<file path="src/rtl/sync_sequencer.sv">
// One-shot sequencer: start -> arm on fast-gate edge -> delay -> detonator pulse -> wire check -> detector pulses.
// Optional WIRE_DEBOUNCE_EN: wire confirmation needs DEBOUNCE_CYC consecutive high samples instead of a rising edge.
`timescale 1ns/1ps
module sync_sequencer #(
  parameter int N_DET        = 4,
  parameter int CNT_W        = 24,
  parameter int FG_DELAY     = 400000,
  parameter int PULSE_CYC    = 200,
  parameter int WIRE_TIMEOUT = 20000,
  parameter int DEBOUNCE_CYC = 16
) (
  input  logic             clock,
  input  logic             reset,
  input  logic             start_signal,
  input  logic             fg_signal,
  input  logic             wire_sensor,
  input  logic [N_DET-1:0] det_enable,
  input  logic [N_DET-1:0] detector_ready,
  output logic             detonator_trigger,
  output logic [N_DET-1:0] detector_trigger,
  output logic             busy,
  output logic             fault,
  output logic [1:0]       fault_code
);

  localparam longint CNT_MAX = (longint'(1) << CNT_W) - 1;

  if ((CNT_W < 2) || (CNT_W > 62) || (N_DET < 1) || (N_DET > 16) ||
      (FG_DELAY < 1) || (longint'(FG_DELAY) > CNT_MAX) ||
      (PULSE_CYC < 1) || (longint'(PULSE_CYC) > CNT_MAX) ||
      (WIRE_TIMEOUT < 1) || (longint'(WIRE_TIMEOUT) > CNT_MAX) ||
      (DEBOUNCE_CYC < 1) || (longint'(DEBOUNCE_CYC) > CNT_MAX)) begin : g_bad_params
    $error("sync_sequencer: parameter out of range for CNT_W");
  end

  localparam logic [CNT_W-1:0] FG_LAST    = CNT_W'(FG_DELAY - 1);
  localparam logic [CNT_W-1:0] PULSE_LAST = CNT_W'(PULSE_CYC - 1);
  localparam logic [CNT_W-1:0] WT_LAST    = CNT_W'(WIRE_TIMEOUT - 1);

  typedef enum logic [2:0] {
    IDLE, ARMED, WAIT_FG, FIRE, WAIT_WIRE, TRIG, WAIT_RDY
  } state_t;

  state_t           state;
  logic [CNT_W-1:0] cnt;
  logic [CNT_W-1:0] wcnt;
  logic [N_DET-1:0] mask;
  logic [N_DET-1:0] act;
  logic [2:0]       start_sr;
  logic [2:0]       fg_sr;
  logic             start_rise;
  logic             fg_rise;
  logic             wire_ok;

  function automatic logic [CNT_W-1:0] sat_inc(input logic [CNT_W-1:0] v);
    return (v == '1) ? v : v + 1'b1;
  endfunction

  // Bits [1:0] are the synchroniser; bit 2 is the previous synchronised value for edge detection.
  always_ff @(posedge clock) begin
    if (!reset) begin
      start_sr <= '0;
      fg_sr    <= '0;
    end else begin
      start_sr <= {start_sr[1:0], start_signal};
      fg_sr    <= {fg_sr[1:0], fg_signal};
    end
  end

  assign start_rise = start_sr[1] & ~start_sr[2];
  assign fg_rise    = fg_sr[1] & ~fg_sr[2];

`ifdef WIRE_DEBOUNCE_EN
  localparam logic [CNT_W-1:0] DB_LAST = CNT_W'(DEBOUNCE_CYC - 1);
  logic [1:0]       wire_sr;
  logic [CNT_W-1:0] dcnt;

  // dcnt counts consecutive high samples already seen; any low sample restarts it.
  always_ff @(posedge clock) begin
    if (!reset) begin
      wire_sr <= '0;
      dcnt    <= '0;
    end else begin
      wire_sr <= {wire_sr[0], wire_sensor};
      dcnt    <= wire_sr[1] ? sat_inc(dcnt) : '0;
    end
  end

  assign wire_ok = wire_sr[1] && (dcnt >= DB_LAST);
`else
  logic [2:0] wire_sr;

  always_ff @(posedge clock) begin
    if (!reset) wire_sr <= '0;
    else        wire_sr <= {wire_sr[1:0], wire_sensor};
  end

  assign wire_ok = wire_sr[1] & ~wire_sr[2];
`endif

  always_ff @(posedge clock) begin
    if (!reset) begin
      state             <= IDLE;
      cnt               <= '0;
      wcnt              <= '0;
      mask              <= '0;
      act               <= '0;
      detonator_trigger <= 1'b0;
      detector_trigger  <= '0;
      busy              <= 1'b0;
      fault             <= 1'b0;
      fault_code        <= 2'd0;
    end else begin
      case (state)
        IDLE: begin
          if (start_rise) begin
            fault      <= 1'b0;
            fault_code <= 2'd0;
            busy       <= 1'b1;
            state      <= ARMED;
          end
        end
        ARMED: begin
          if (fg_rise) begin
            mask  <= det_enable;
            cnt   <= '0;
            state <= WAIT_FG;
          end
        end
        WAIT_FG: begin
          if (cnt >= FG_LAST) begin
            cnt               <= '0;
            wcnt              <= '0;
            detonator_trigger <= 1'b1;
            state             <= FIRE;
          end else begin
            cnt <= sat_inc(cnt);
          end
        end
        FIRE: begin
          // Wire timeout runs from the first FIRE cycle, in parallel with the pulse counter.
          wcnt <= sat_inc(wcnt);
          if (cnt >= PULSE_LAST) begin
            cnt               <= '0;
            detonator_trigger <= 1'b0;
            state             <= WAIT_WIRE;
          end else begin
            cnt <= sat_inc(cnt);
          end
        end
        WAIT_WIRE: begin
          if (wire_ok) begin
            act <= mask & detector_ready;
            if ((mask & detector_ready) != '0) begin
              detector_trigger <= mask & detector_ready;
              cnt              <= '0;
              state            <= TRIG;
            end else begin
              fault      <= 1'b1;
              fault_code <= 2'd2;
              busy       <= 1'b0;
              state      <= IDLE;
            end
          end else if (wcnt >= WT_LAST) begin
            fault      <= 1'b1;
            fault_code <= 2'd1;
            busy       <= 1'b0;
            state      <= IDLE;
          end else begin
            wcnt <= sat_inc(wcnt);
          end
        end
        TRIG: begin
          if (cnt >= PULSE_LAST) begin
            detector_trigger <= '0;
            state            <= WAIT_RDY;
          end else begin
            cnt <= sat_inc(cnt);
          end
        end
        WAIT_RDY: begin
          if ((detector_ready & act) == act) begin
            busy  <= 1'b0;
            state <= IDLE;
          end
        end
        default: begin
          busy  <= 1'b0;
          state <= IDLE;
        end
      endcase
    end
  end

endmodule

</file>
<file path="config.mk">
export PLATFORM = ihp-sg13g2
export DESIGN_NAME = sync_sequencer
export DESIGN_NICKNAME = d
export VERILOG_FILES = /design/src/rtl/sync_sequencer.sv
export SDC_FILE = /design/constraint.sdc
export NUM_CORES = 1
export LEC_CHECK = 0
export BUFFER_PORTS_ARGS = -buffer_cell sg13g2_buf_1
export CORE_ASPECT_RATIO = 1.1
export CORE_MARGIN = 20
export CORE_UTILIZATION = 40
export CTS_CLUSTER_DIAMETER = 60
export CTS_CLUSTER_SIZE = 7
export DETAILED_ROUTE_END_ITERATION = 8
export GPL_ROUTABILITY_DRIVEN = 0
export GPL_TIMING_DRIVEN = 0
export SLEW_MARGIN = 20
export SYNTH_ARGS = -nofsm -noshare
export SYNTH_HDL_FRONTEND = slang
export SYNTH_SLANG_ARGS = --single-unit
export TNS_END_PERCENT = 1
</file>
<file path="constraint.sdc">
create_clock -name clock -period 5.05 [get_ports clock]
set_clock_uncertainty 0.15 [all_clocks]
set_input_delay 0.505 -clock clock [delete_from_list [all_inputs] [get_ports clock]]
set_output_delay 0.505 -clock clock [all_outputs]
set_load 0.03 [all_outputs]
</file>
==> results.md, run 1 <==
Outcome:
- The flow ran to the end, but the final reports show violations.
- The checks that failed: max-fanout violations.

Global route:
- The largest net degree at the start of global routing is 17.
- The via count of the first global-routing pass is 4,445.
- The wire length of the first global-routing pass is 27,400 µm.
- The total congestion overflow after global routing is 0.
- For this run, the total global-route usage over all layers was measured as 6.42%.
- The initial antenna violation count is 0.

Worst hold path:
- The hold path startpoint is fg_sr[0].
- The class of the most critical hold timing path is flop to flop.
- Along the worst hold path, the cell count comes to 1.
- For hold timing, the worst endpoint is fg_sr[1].

Pwr:
- For this design the static power due to leakage is 774 nW.
- Dividing total power by cell area gives a power density of 149 mW/mm².
- The worst vdd rail ir drop is 4730 µV.

Logic synthesis:
- The number of instances in the synthesized netlist is 579.
- For this run, the number of Yosys warnings is 1.
- The fraction of post-synthesis cell area in the top cell type by area is 41.4%.
- The post-synthesis sequential area ratio is 41.4%.
- The synthesized netlist contains 36 unique library cells.
- The synthesis-stage register bit count is 77.
- Averaged over all synthesized cells, the footprint is 15.7 µm².
- The cell type with the largest total area after synthesis is sg13g2_dfrbpq_1.
- The post-synthesis instance area is 0.00912 mm².
- By area the synthesized netlist is led by sg13g2_dfrbpq_1 (41%), sg13g2_and3_1 (6.0%), sg13g2_nand2_1 (4.6%).

Setup path:
- The register-to-register setup slack is 2.74 ns.
- The standard cell with the maximum stage delay on the critical path is sg13g2_nand4_1.
- In this run the worst path has a maximum fanout of 8.
- For the worst setup path, the data required time is 5.07 ns.
- The logic depth of the worst register-to-register path is 10.
- The signal on the critical path passes through nand4_1 -> nor2_2 -> o21ai_1 -> a21oi_2 -> buf_8 -> buf_1 -> buf_4 -> buf_1 -> nor3_2 -> mux2_1.
- The signal arrival time at the worst endpoint is 2.33 ns.
- The largest single stage delay on the critical path is 0.30 ns.
- The endpoint of the worst-slack reg-to-reg timing path is wcnt[19].
- The startpoint of the worst-slack reg-to-reg timing path is wcnt[3].
- The class of the most critical setup path is flop to flop.
- By instance count, the cell type seen most on the critical path is sg13g2_buf_1.
- The category of the worst setup path launch point is a flop.
- STA classifies the critical path endpoint as a flop.

Clock tree:
- The maximum count of clock buffers along a single path is 2.
- Clock-pin slew was measured on the worst setup and hold paths at 0.03 ns.
- The number of CTS-inserted buffers is 17.
- The number of H-tree levels is 4.
- TritonCTS built the clock tree.
- The total clock sinks is 77.
- The tree is rooted in a sg13g2_buf_8.
- The number of post-CTS setup repair buffers is 0.
- Post-CTS repair changed the size of 0 cells.
- The number of hold buffers added after CTS was 0.
- At the later pin of the worst-skew pair, clock insertion delay measures 0.30 ns.

Die:
- The region available for standard cell placement spans 0.0222 mm².
- The tap cell instance count is 0.
- The die boundary width is 184 µm.
- The number of placement rows is 41.
- The I/O pin count is 22.
- The floorplan step defined a die boundary enclosing 0.0365 mm².
- The starting density of the core is 41.0%.
- Measured along the y axis, the die boundary spans 198 µm.

Route:
- The iteration count of the initial detailed-routing pass is 4.
- Once detail routing completed, the nets flagged for antenna violations numbered 0.
- For this block, the initial DRC count from the detailed router was 242.
- Summing over every cut layer, the via total after detailed routing is 4,404.
- The total DRC errors in the routed layout is 0.
- After detailed routing, the total wire length is 16,700 µm.
- The via density per instance is 6.06.
- The average routed wire per standard cell is 23.0 µm.

Placement:
- The placed wire-length estimate after detailed placement is 13,000 µm.
- The cell area after placement is 0.0100 mm².
- In this run the tool buffered the top-level ports with 20 buffer cells.

Run:
- The count of max-cap constraint violations is 0.

Final layout:
- The growth of design area from synthesis to finish is 18.6%.
- In the layout the commonest cells are sg13g2_dfrbpq_1 (77), sg13g2_tiehi (77), sg13g2_buf_1 (72).
- The final layout net count is 739.
- The final antenna diode count is 0.
- The count of fill cells added during filler insertion is 1,304.
- Cells with a size suffix above 1 make up 10.9% of the layout.
- The cell area after layout is 0.0108 mm².

Timing:
- At the pin with the least slew margin, the transition time is 0.406 ns.
- After layout, the minimum clock period comes to 2.31 ns.
- The period utilization is 45.8%.
- Setup repair after global routing left no endpoint under its margin.
- The timing-limited maximum frequency is 0.433 GHz.
- In this run the tightest slew margin relative to its limit is 83.8%.
- The final number of hold-violating endpoints is 0.
- The setup violation total in the final timing report is 0.
- The final-report max-slew violation count is 0.
- The sum of negative setup slack is 0 ns.
- The max-fanout violation count is 1.
[cells in the mapped netlist]
cell                   n
sg13g2_nand3b_1        5
sg13g2_or3_1           4
sg13g2_nor4_1         11
sg13g2_a221oi_1        5
sg13g2_buf_16          2
sg13g2_and4_1          4
sg13g2_mux2_1         22
sg13g2_nand2b_2        1
sg13g2_or2_2           2
sg13g2_nand4_1        25
sg13g2_and3_1         43
sg13g2_buf_2           7
sg13g2_buf_8          15
sg13g2_or2_1           3
sg13g2_a21oi_1        38
sg13g2_buf_1          20
sg13g2_or4_1           3
sg13g2_nor3_1         11
sg13g2_o21ai_1        36
sg13g2_nor2_2          1
sg13g2_nor2_1         29
sg13g2_inv_1          38
sg13g2_nor2b_1         8
sg13g2_a21oi_2         1
sg13g2_dlygate4sd1_1   1
sg13g2_a21o_1          3
sg13g2_a22oi_1         3
sg13g2_nand3_1        36
sg13g2_nand2_1        58
sg13g2_and2_1         24
sg13g2_nor3_2         17
sg13g2_tiehi           1
sg13g2_dfrbpq_1       77
sg13g2_nand2b_1        9
sg13g2_nor4_2          9
sg13g2_buf_4           7
[routing by layer]
layer | wire, µm | up-vias | global-route usage, %
Metal1 | - | 2304 | -
Metal2 | 8980 | 1976 | 16.3
Metal3 | 7130 | 122 | 10.1
Metal4 | 580 | 2 | 0
Metal5 | 14 | - | 0
[flip-flops by register name (all words and copies together) (netlist names)]
| name | count |
|---|---|
| act | 4 |
| busy | 1 |
| cnt | 24 |
| detector_trigger | 4 |
| detonator_trigger | 1 |
| fault | 1 |
| fault_code | 2 |
| fg_sr | 3 |
| mask | 4 |
| start_sr | 3 |
| state | 3 |
| wcnt | 24 |
| wire_sr | 3 |
[how the worst max path moves through the flow]
stage	from	to	slack, ns	cells past startpoint
6_report	wcnt[3]	wcnt[19]	2.74	10
5_1_grt	wcnt[3]	wcnt[20]	2.58	10
4_1_cts	wcnt[3]	wcnt[20]	2.73	10
3_5_place_dp	wcnt[3]	wcnt[20]	2.75	10
3_3_place_gp	detector_ready[2]	cnt[15]	3.02	8
2_1_floorplan	detector_ready[2]	cnt[16]	3.40	8
[power breakdown]
| group | internal, mW | total, mW | switching [mW] |
|---|---|---|---|
| logic | 0.0312 | 0.0881 | 0.0568 |
| clock network | 0.475 | 0.679 | 0.203 |
| registers | 0.836 | 0.839 | 0.00282 |
[metrics by stage]
| stage | setup slack [ns] | utilization [%] | hold WS (ns) | total power [mW] | instances |
|---|---|---|---|---|---|
| floorplan | 3.40 | - | 0.0940 | 0.907 | 655 |
| global placement | 3.02 | 44.1 | 0.0995 | 0.926 | 675 |
| detailed placement | 2.75 | 45.2 | 0.102 | 0.933 | 707 |
| CTS | 2.73 | 48.6 | 0.111 | 1.62 | 727 |
| global route | 2.58 | 48.6 | 0.119 | 1.65 | 727 |
| finish | 2.74 | 48.6 | 0.108 | 1.61 | 727 |
[area by class of cell]
class | instances | area (µm²) | share of cell area [%]
repair buffers | 52 | 377 | 3.49
clock buffers | 17 | 749 | 6.93
plain buffers | 52 | 769 | 7.12
tie cells | 77 | 559 | 5.17
multi-input cells | 411 | 4360 | 40.3
clock inverters | 3 | 16.3 | 0.151
flip-flops and latches | 77 | 3770 | 34.9
inverters | 38 | 207 | 1.91
[critical path, delay by kind of cell, from the launching register on]
| family | cells | cell delay (ns) |
|---|---|---|
| buffers and inverters | 4 | 0.71 |
| AND/OR/NAND/NOR | 3 | 0.58 |
| flip-flops | 1 | 0.20 |
| multiplexers | 1 | 0.15 |
| AO/OA/AOI/OAI | 2 | 0.39 |
[cells by family (layout without fill, tap and decap cells)]
family	Yosys count	after routing	synth area share [%]
AND/OR/NAND/NOR	303	303	34.4
buffers and inverters	90	162	10.7
AO/OA/AOI/OAI	86	86	9.10
flip-flops	77	77	41.4
multiplexers	22	22	4.38
other	1	77	0.0796
(Power assumes the default switching activity.)
==> run 2: changes to the inputs <==
==> constraint.sdc (replaced) <==
create_clock -name clock -period 2.35 [get_ports clock]
set_clock_uncertainty 0.15 [all_clocks]
set_input_delay 0.235 -clock clock [delete_from_list [all_inputs] [get_ports clock]]
set_output_delay 0.235 -clock clock [all_outputs]
set_load 0.03 [all_outputs]
==> run 2 against run 1 <==
The flow still finishes with violations (max-fanout violations). First-iteration DRC count up 16%. Combinational power is 120% higher. Power up 120%. Worst hold slack worse by 0.0058 ns. Critical path depth did not move. Maximum frequency rose by 9.2%. Cell area grew 1.3%. Die area unchanged. Cell count grew 1.5%. Largest cell class unchanged. Largest power group unchanged.
==> results.md, run 2 (synthesis results as in run 1) <==
Outcome:
- Status: finished, violations left (unchanged).
- Failing checks: max-fanout violations (unchanged).

Setup path:
- The endpoint required time on the critical path is 2.37 ns (was 5.07 ns).
- The endpoint of the worst-slack reg-to-reg timing path is wcnt[20] (was wcnt[19]).
- The number of buffer and inverter instances along the worst setup path is 4 (unchanged).
- The class of the most critical setup path is flop to flop (unchanged).
- The kind of cell with the highest combined delay on the critical path is simple AND/OR/NAND/NOR gates (was buffers and inverters).
- The maximum fanout count along the critical path was 8 (unchanged).
- The type of destination of the critical path is a flop (unchanged).
- The peak per-stage delay on the critical path is 0.22 ns (was 0.30 ns).
- Ordered cell list for the critical path: nor4_1 -> and4_1 -> and3_1 -> a21oi_2 -> buf_8 -> buf_1 -> buf_4 -> buf_1 -> nor3_2 -> mux2_1 (was nand4_1 -> nor2_2 -> o21ai_1 -> a21oi_2 -> buf_8 -> buf_1 -> buf_4 -> buf_1 -> nor3_2 -> mux2_1).
- The startpoint of the worst-slack reg-to-reg timing path is wcnt[19] (was wcnt[3]).
- The signal arrival time at the worst endpoint was 2.14 ns (was 2.33 ns).
- The standard cell with the maximum stage delay on the critical path is sg13g2_and4_1 (was sg13g2_nand4_1).
- The register-to-register setup slack is 0.23 ns (was 2.74 ns).
- The dominant cell type by count on the critical path is sg13g2_buf_1 (unchanged).
- The logic depth of the worst register-to-register path came to 10 (unchanged).
- The category of the worst setup path launch point is a flop (unchanged).

Worst hold path:
- The hold path depth is 4 (was 1).
- The hold path startpoint is detector_ready[2] (was fg_sr[0]).
- The class of the most critical hold timing path is input pin to flop (was flop to flop).
- The worst hold path endpoint was act[2] (was fg_sr[1]).

Clock tree:
- The number of H-tree levels is 4 (unchanged).
- The CTS tree is done (unchanged).
- The total clock sinks is 77 (unchanged).
- The clock input transition at the sequential cells of the worst setup and hold paths is 0.03 ns (about the same).
- The count of instances resized after the clock tree is built is 0 (unchanged).
- The insertion delay to the later sink of the worst-skew pair is 0.30 ns (about the same).
- The number of CTS-inserted buffers is 17 (unchanged).
- The maximum count of clock buffers along a single path is 2 (unchanged).
- The cell chosen for the clock root was sg13g2_buf_8 (unchanged).

Final layout:
- The final layout net count came to 750 (was 739).
- The count of fill cells added during filler insertion is 1,291 (was 1,304).
- The final antenna diode count came to 0 (unchanged).
- Largest registers: cnt (24), wcnt (24) (unchanged).
- The growth of design area from synthesis to finish came to 20.2% (was 18.6%).
- The share of cells above drive strength 1 was 10.8% (was 10.9%).
- Top library cells by usage in the layout, fill and taps aside: sg13g2_dfrbpq_1 (77), sg13g2_tiehi (77), sg13g2_buf_1 (75) (was sg13g2_dfrbpq_1 (77), sg13g2_tiehi (77), sg13g2_buf_1 (72)).

Placement:
- The count of input and output buffers is 20 (unchanged).
- The placed wire-length estimate after detailed placement was 13,000 µm (unchanged).

Route:
- The average routed wire per standard cell is 22.8 µm (was 23.0 µm).
- The length of routed wiring on Metal2 was 8940 µm (was 8980 µm).
- The Metal3 layer wire length in the routed design came to 7160 µm (was 7130 µm).
- The aggregate routed wire length was 16,800 µm (was 16,700 µm).
- The post-route antenna net violation count is 0 (unchanged).
- The total via count in the routed design is 4,424 (was 4,404).
- The via density per instance is 5.99 (was 6.06).
- The initial detailed-routing violation count is 281 (was 242).
- The iteration count of the initial detailed-routing pass is 5 (was 4).
- The total DRC errors in the routed layout is 0 (unchanged).
- The sum of Metal4 wire segment lengths after detailed routing was 694 µm (was 580 µm).

Timing:
- The max-fanout violation count is 1 (unchanged).
- The timing-limited maximum frequency is 0.472 GHz (was 0.433 GHz).
- The final-report max-slew violation count was 0 (unchanged).
- The sum of negative setup slack is 0 ns (unchanged).
- The final number of hold-violating endpoints is 0 (unchanged).
- The period utilization is 90.1% (was 45.8%).
- The final critical delay including setup and external delays came to 2.12 ns (was 2.31 ns).
- The worst slew slack as a fraction of its limit is 84.9% (was 83.8%).
- Setup repair after global routing missed its margin: false (unchanged).
- The transition time of the tightest slew-check pin came to 0.380 ns (was 0.406 ns).
- The setup violation total in the final timing report came to 0 (unchanged).

Run:
- The count of max-cap constraint violations came to 0 (unchanged).

Pwr:
- The final total power is 3.45 mW (was 1.61 mW).
- The power density relative to cell area is 315 mW/mm² (was 149 mW/mm²).
- The worst vdd rail ir drop is 10,200 µV (was 4730 µV).
- The leakage power total is 769 nW (was 774 nW).

Global route:
- The largest net degree at the start of global routing was 17 (unchanged).
- The total congestion overflow after global routing is 0 (unchanged).
- The via count of the first global-routing pass is 4,466 (was 4,445).
- The initial antenna violation count came to 0 (unchanged).
- The wire length of the first global-routing pass is 27,500 µm (was 27,400 µm).
- The aggregate global-route resource usage was 6.46% (was 6.42%).

Die:
- The number of placement rows is 41 (unchanged).
- The area of the core is 0.0222 mm² (unchanged).
- The die outline height is 198 µm (unchanged).
- The full die area is 0.0365 mm² (unchanged).
- The die boundary width is 184 µm (unchanged).
- The I/O pin count came to 22 (unchanged).
- The tap cell instance count is 0 (unchanged).
- The starting density of the core is 41.0% (unchanged).
-- run 2: area by class of cell --
type / count / area [µm²] / share of cell area [%]
Tie cell: 77 / 559 / 5.10
Inverter: 38 / 207 / 1.89
Sequential cell: 77 / 3770 / 34.4
Timing Repair Buffer: 63 / 523 / 4.77
Clock inverter: 3 / 16.3 / 0.149
Clock buffer: 17 / 749 / 6.84
Buffer: 52 / 769 / 7.02
Multi-Input combinational cell: 411 / 4360 / 39.8
-- run 2: how the worst max path moves through the flow --
stage	from	end	slack [ns]	cells after the start
final	wcnt[19]	wcnt[20]	0.23	10
after detailed placement	wcnt[3]	wcnt[20]	0.05	10
after global placement	cnt[1]	wcnt[20]	0.55	10
after global routing	state[0]	wcnt[20]	0.08	11
after CTS	wcnt[3]	wcnt[20]	0.03	10
after floorplan	cnt[1]	wcnt[9]	0.71	10
-- run 2: tightest hold or removal path: cells and delay by family --
family / cells / cell delay [ns]
compound gates: 1 / 0.06
buf+inv: 1 / 0.07
simple gates: 2 / 0.15
-- run 2: metal layers --
metal	vias to the layer above	global-route usage (%)	part of all wire (%)
Metal1	2325	-	-
Metal4	0	0	4.1
Metal5	-	0	0
Metal3	137	10.1	43
Metal2	1962	16.5	53
-- run 2: what timing repair did --
item | CTS | global route
hold endpoints to repair | 7 | 0
setup buffers | 0 | 4
hold buffers | 7 | 0
setup endpoints to repair | 0 | 15
-- run 2: power by group --
group          internal (mW)  switching (mW)
Sequential              1.80         0.00603
Combinational         0.0733           0.121
Clock                   1.02           0.434
Total                   2.89           0.562
-- run 2: per-stage QoR --
stage	hold slack, ns	instances	utilization [%]	area (µm²)	setup slack, ns
detailed placement	0.102	707	45.2	10000	0.0543
global route	0.0941	738	49.3	11000	0.0764
CTS	0.0801	734	49.1	10900	0.0291
finish	0.102	738	49.3	11000	0.233
global placement	0.0995	675	44.1	9810	0.552
floorplan	0.0940	655	-	9670	0.708
==> run 3: changes to the inputs <==
--- a/config.mk
+++ b/config.mk
@@ -8,12 +8,13 @@
 export BUFFER_PORTS_ARGS = -buffer_cell sg13g2_buf_1
 export CORE_ASPECT_RATIO = 1.1
 export CORE_MARGIN = 20
-export CORE_UTILIZATION = 40
+export CORE_UTILIZATION = 62
 export CTS_CLUSTER_DIAMETER = 60
 export CTS_CLUSTER_SIZE = 7
 export DETAILED_ROUTE_END_ITERATION = 8
 export GPL_ROUTABILITY_DRIVEN = 0
 export GPL_TIMING_DRIVEN = 0
+export PLACE_DENSITY = 0.82
 export SLEW_MARGIN = 20
 export SYNTH_ARGS = -nofsm -noshare
 export SYNTH_HDL_FRONTEND = slang
==> run 3 against run 2 <==
Wire length up 3.3%. Highest routed layer is now Metal5. The run still ends with max-fanout violations unresolved. Sequential cell count unchanged. Clock-buffer cell count unchanged. Setup slack worse by 0.055 ns. Critical endpoint is now wcnt[16].
==> results.md, run 3 (synthesis results as in run 1) <==
Setup path:
- The peak per-stage delay on the critical path is 0.22 ns (about the same).
- The register-to-register setup slack is 0.18 ns (was 0.23 ns).
- The category of the worst setup path launch point is a flop (unchanged).
- The type of destination of the critical path was a flop (unchanged).
- The endpoint of the worst-slack reg-to-reg timing path was wcnt[16] (was wcnt[20]).
- The kind of cell with the highest combined delay on the critical path is buffers and inverters (was simple AND/OR/NAND/NOR gates).
- The standard cell with the maximum stage delay on the critical path is sg13g2_and3_1 (was sg13g2_and4_1).
- The endpoint required time on the critical path is 2.42 ns (was 2.37 ns).
- Ordered cell list for the critical path: buf_1 -> buf_1 -> nor2_1 -> and3_1 -> a21oi_2 -> buf_8 -> buf_1 -> buf_4 -> buf_1 -> nor3_2 -> mux2_1 (was nor4_1 -> and4_1 -> and3_1 -> a21oi_2 -> buf_8 -> buf_1 -> buf_4 -> buf_1 -> nor3_2 -> mux2_1).
- The startpoint of the worst-slack reg-to-reg timing path is state[0] (was wcnt[19]).
- The logic depth of the worst register-to-register path is 11 (was 10).
- The number of buffer and inverter instances along the worst setup path came to 6 (was 4).
- The class of the most critical setup path is flop to flop (unchanged).
- The maximum fanout count along the critical path was 8 (unchanged).
- The signal arrival time at the worst endpoint is 2.24 ns (was 2.14 ns).
- The dominant cell type by count on the critical path is sg13g2_buf_1 (unchanged).

Timing:
- The transition time of the tightest slew-check pin is 0.365 ns (was 0.380 ns).
- The setup violation total in the final timing report was 0 (unchanged).
- The timing-limited maximum frequency is 0.460 GHz (was 0.472 GHz).
- The final number of hold-violating endpoints is 0 (unchanged).
- The final critical delay including setup and external delays was 2.17 ns (was 2.12 ns).
- The sum of negative setup slack is 0 ns (unchanged).
- Setup repair after global routing missed its margin: false (unchanged).
- The final-report max-slew violation count was 0 (unchanged).
- The max-fanout violation count is 1 (unchanged).
- The period utilization is 92.4% (was 90.1%).
- The worst slew slack as a fraction of its limit came to 85.5% (was 84.9%).

Worst hold path:
- The hold path startpoint is reset (was detector_ready[2]).
- The worst hold path endpoint is wcnt[5] (was act[2]).
- The class of the most critical hold timing path is input pin to flop (unchanged).
- The hold path depth is 4 (unchanged).

Final layout:
- The share of cells above drive strength 1 is 10.7% (was 10.8%).
- The final antenna diode count came to 0 (unchanged).
- The area taken by flip-flops and latches is 0.00377 mm² (unchanged).
- Largest registers: cnt (24), wcnt (24) (unchanged).
- Top library cells by usage in the layout, fill and taps aside: sg13g2_dfrbpq_1 (77), sg13g2_tiehi (77), sg13g2_buf_1 (74) (was sg13g2_dfrbpq_1 (77), sg13g2_tiehi (77), sg13g2_buf_1 (75)).
- The growth of design area from synthesis to finish is 16.1% (was 20.2%).
- The final layout net count is 748 (was 750).
- The area occupied by multi-input gates is 0.00436 mm² (unchanged).
- The count of fill cells added during filler insertion is 597 (was 1,291).

Outcome:
- Failing checks: max-fanout violations (unchanged).
- Status: finished, violations left (unchanged).

Pwr:
- The leakage power total came to 277 nW (was 769 nW).
- The worst vdd rail ir drop is 3360 µV (was 10,200 µV).
- The final total power is 2.87 mW (was 3.45 mW).
- The power density relative to cell area came to 271 mW/mm² (was 315 mW/mm²).

Route:
- The initial detailed-routing violation count came to 339 (was 281).
- The iteration count of the initial detailed-routing pass was 6 (was 5).
- The aggregate routed wire length came to 17,400 µm (was 16,800 µm).
- The Metal3 layer wire length in the routed design is 6950 µm (was 7160 µm).
- The length of routed wiring on Metal2 is 9280 µm (was 8940 µm).
- The total via count in the routed design was 4,647 (was 4,424).
- The total DRC errors in the routed layout was 0 (unchanged).
- The via density per instance is 6.31 (was 5.99).
- The post-route antenna net violation count was 0 (unchanged).
- The average routed wire per standard cell is 23.6 µm (was 22.8 µm).
- The sum of Metal4 wire segment lengths after detailed routing is 1110 µm (was 694 µm).

Clock tree:
- The number of H-tree levels came to 4 (unchanged).
- The total clock sinks is 77 (unchanged).
- The cell chosen for the clock root is sg13g2_buf_4 (was sg13g2_buf_8).
- The clock input transition at the sequential cells of the worst setup and hold paths came to 0.04 ns (was 0.03 ns).
- The number of CTS-inserted buffers was 17 (unchanged).
- The maximum count of clock buffers along a single path is 2 (unchanged).
- The insertion delay to the later sink of the worst-skew pair is 0.34 ns (was 0.30 ns).
- The CTS tree is done (unchanged).

Global route:
- The most utilized layer in the global route result is Metal2 (unchanged).
- The largest net degree at the start of global routing was 17 (unchanged).
- The total congestion overflow after global routing is 0 (unchanged).
- The initial antenna violation count is 0 (unchanged).
- The aggregate global-route resource usage was 9.39% (was 6.46%).
- The wire length of the first global-routing pass was 28,400 µm (was 27,500 µm).
- The Metal3 usage in global routing is 13.3% (was 10.1%).
- The via count of the first global-routing pass is 4,500 (was 4,466).
- The Metal4 capacity usage during global routing came to 0.192% (was 0%).
- The global-route track usage on Metal2 came to 25.4% (was 16.5%).

Placement:
- The placed wire-length estimate after detailed placement came to 13,300 µm (was 13,000 µm).
- The count of input and output buffers is 20 (unchanged).

Die:
- The I/O pin count was 22 (unchanged).
- The tap cell instance count is 0 (unchanged).
- The die boundary width is 156 µm (was 184 µm).
- The full die area is 0.0260 mm² (was 0.0365 mm²).
- The starting density of the core is 65.4% (was 41.0%).
- The die outline height is 167 µm (was 198 µm).
- The area of the core is 0.0139 mm² (was 0.0222 mm²).
- The number of placement rows is 32 (was 41).

Run:
- The count of max-cap constraint violations is 0 (unchanged).
-- run 3: per-stage QoR --
stage / instance area [µm²] / instances / hold slack (ns) / utilization, % / worst slack [ns]
6_report: 10600 / 736 / 0.0425 / 75.9 / 0.178
5_1_grt: 10600 / 736 / 0.0116 / 75.9 / 0.0910
4_1_cts: 10600 / 734 / 0.0159 / 75.8 / 0.0339
3_5_place_dp: 10000 / 707 / 0.0986 / 72.1 / 0.0650
3_3_place_gp: 9810 / 675 / 0.0988 / 70.4 / 0.566
2_1_floorplan: 9670 / 655 / 0.0940 / - / 0.708
-- run 3: worst reg2reg max path, stage delays in order, from the launching register on --
cell and delay [ns]:
sg13g2_dfrbpq_1 0.19, sg13g2_buf_1 0.09, sg13g2_buf_1 0.15, sg13g2_nor2_1 0.19, sg13g2_and3_1 0.22, sg13g2_a21oi_2 0.09
sg13g2_buf_8 0.10, sg13g2_buf_1 0.20, sg13g2_buf_4 0.14, sg13g2_buf_1 0.21, sg13g2_nor3_2 0.15, sg13g2_mux2_1 0.18
-- run 3: layout make-up --
| class | instances | area share, % |
|---|---|---|
| multi-input cells | 411 | 41.2 |
| tie cells | 77 | 5.28 |
| clock inverters | 3 | 0.154 |
| plain buffers | 52 | 7.27 |
| clock buffers | 17 | 3.70 |
| repair buffers | 61 | 4.78 |
| flip-flops and latches | 77 | 35.6 |
| inverters | 38 | 1.95 |
-- run 3: worst max path at each step --
| stage | startpoint | to | slack, ns | cells after the start |
|---|---|---|---|---|
| detailed placement | wcnt[1] | wcnt[22] | 0.06 | 10 |
| global placement | cnt[1] | wcnt[9] | 0.57 | 10 |
| global route | state[0] | wcnt[19] | 0.09 | 11 |
| floorplan | cnt[1] | wcnt[9] | 0.71 | 10 |
| CTS | wcnt[1] | wcnt[20] | 0.03 | 10 |
| finish | state[0] | wcnt[16] | 0.18 | 11 |
-- run 3: what timing repair did --
action | in CTS | in global routing
hold endpoints to repair | 7 | 0
hold buffers | 7 | 0
resized for setup | 0 | 0
setup endpoints to repair | 0 | 15
setup buffers | 0 | 2
-- run 3: report_power, final --
part	switching (mW)	internal (mW)
sequential	0.00575	1.79
combinational	0.127	0.0733
clock	0.355	0.517
-- run 3: layer usage --
metal / vias up / share of wire, %
Metal2: 2106 / 54
Metal1: 2314 / -
Metal4: 5 / 6.4
Metal5: - / 0.063
Metal3: 222 / 40
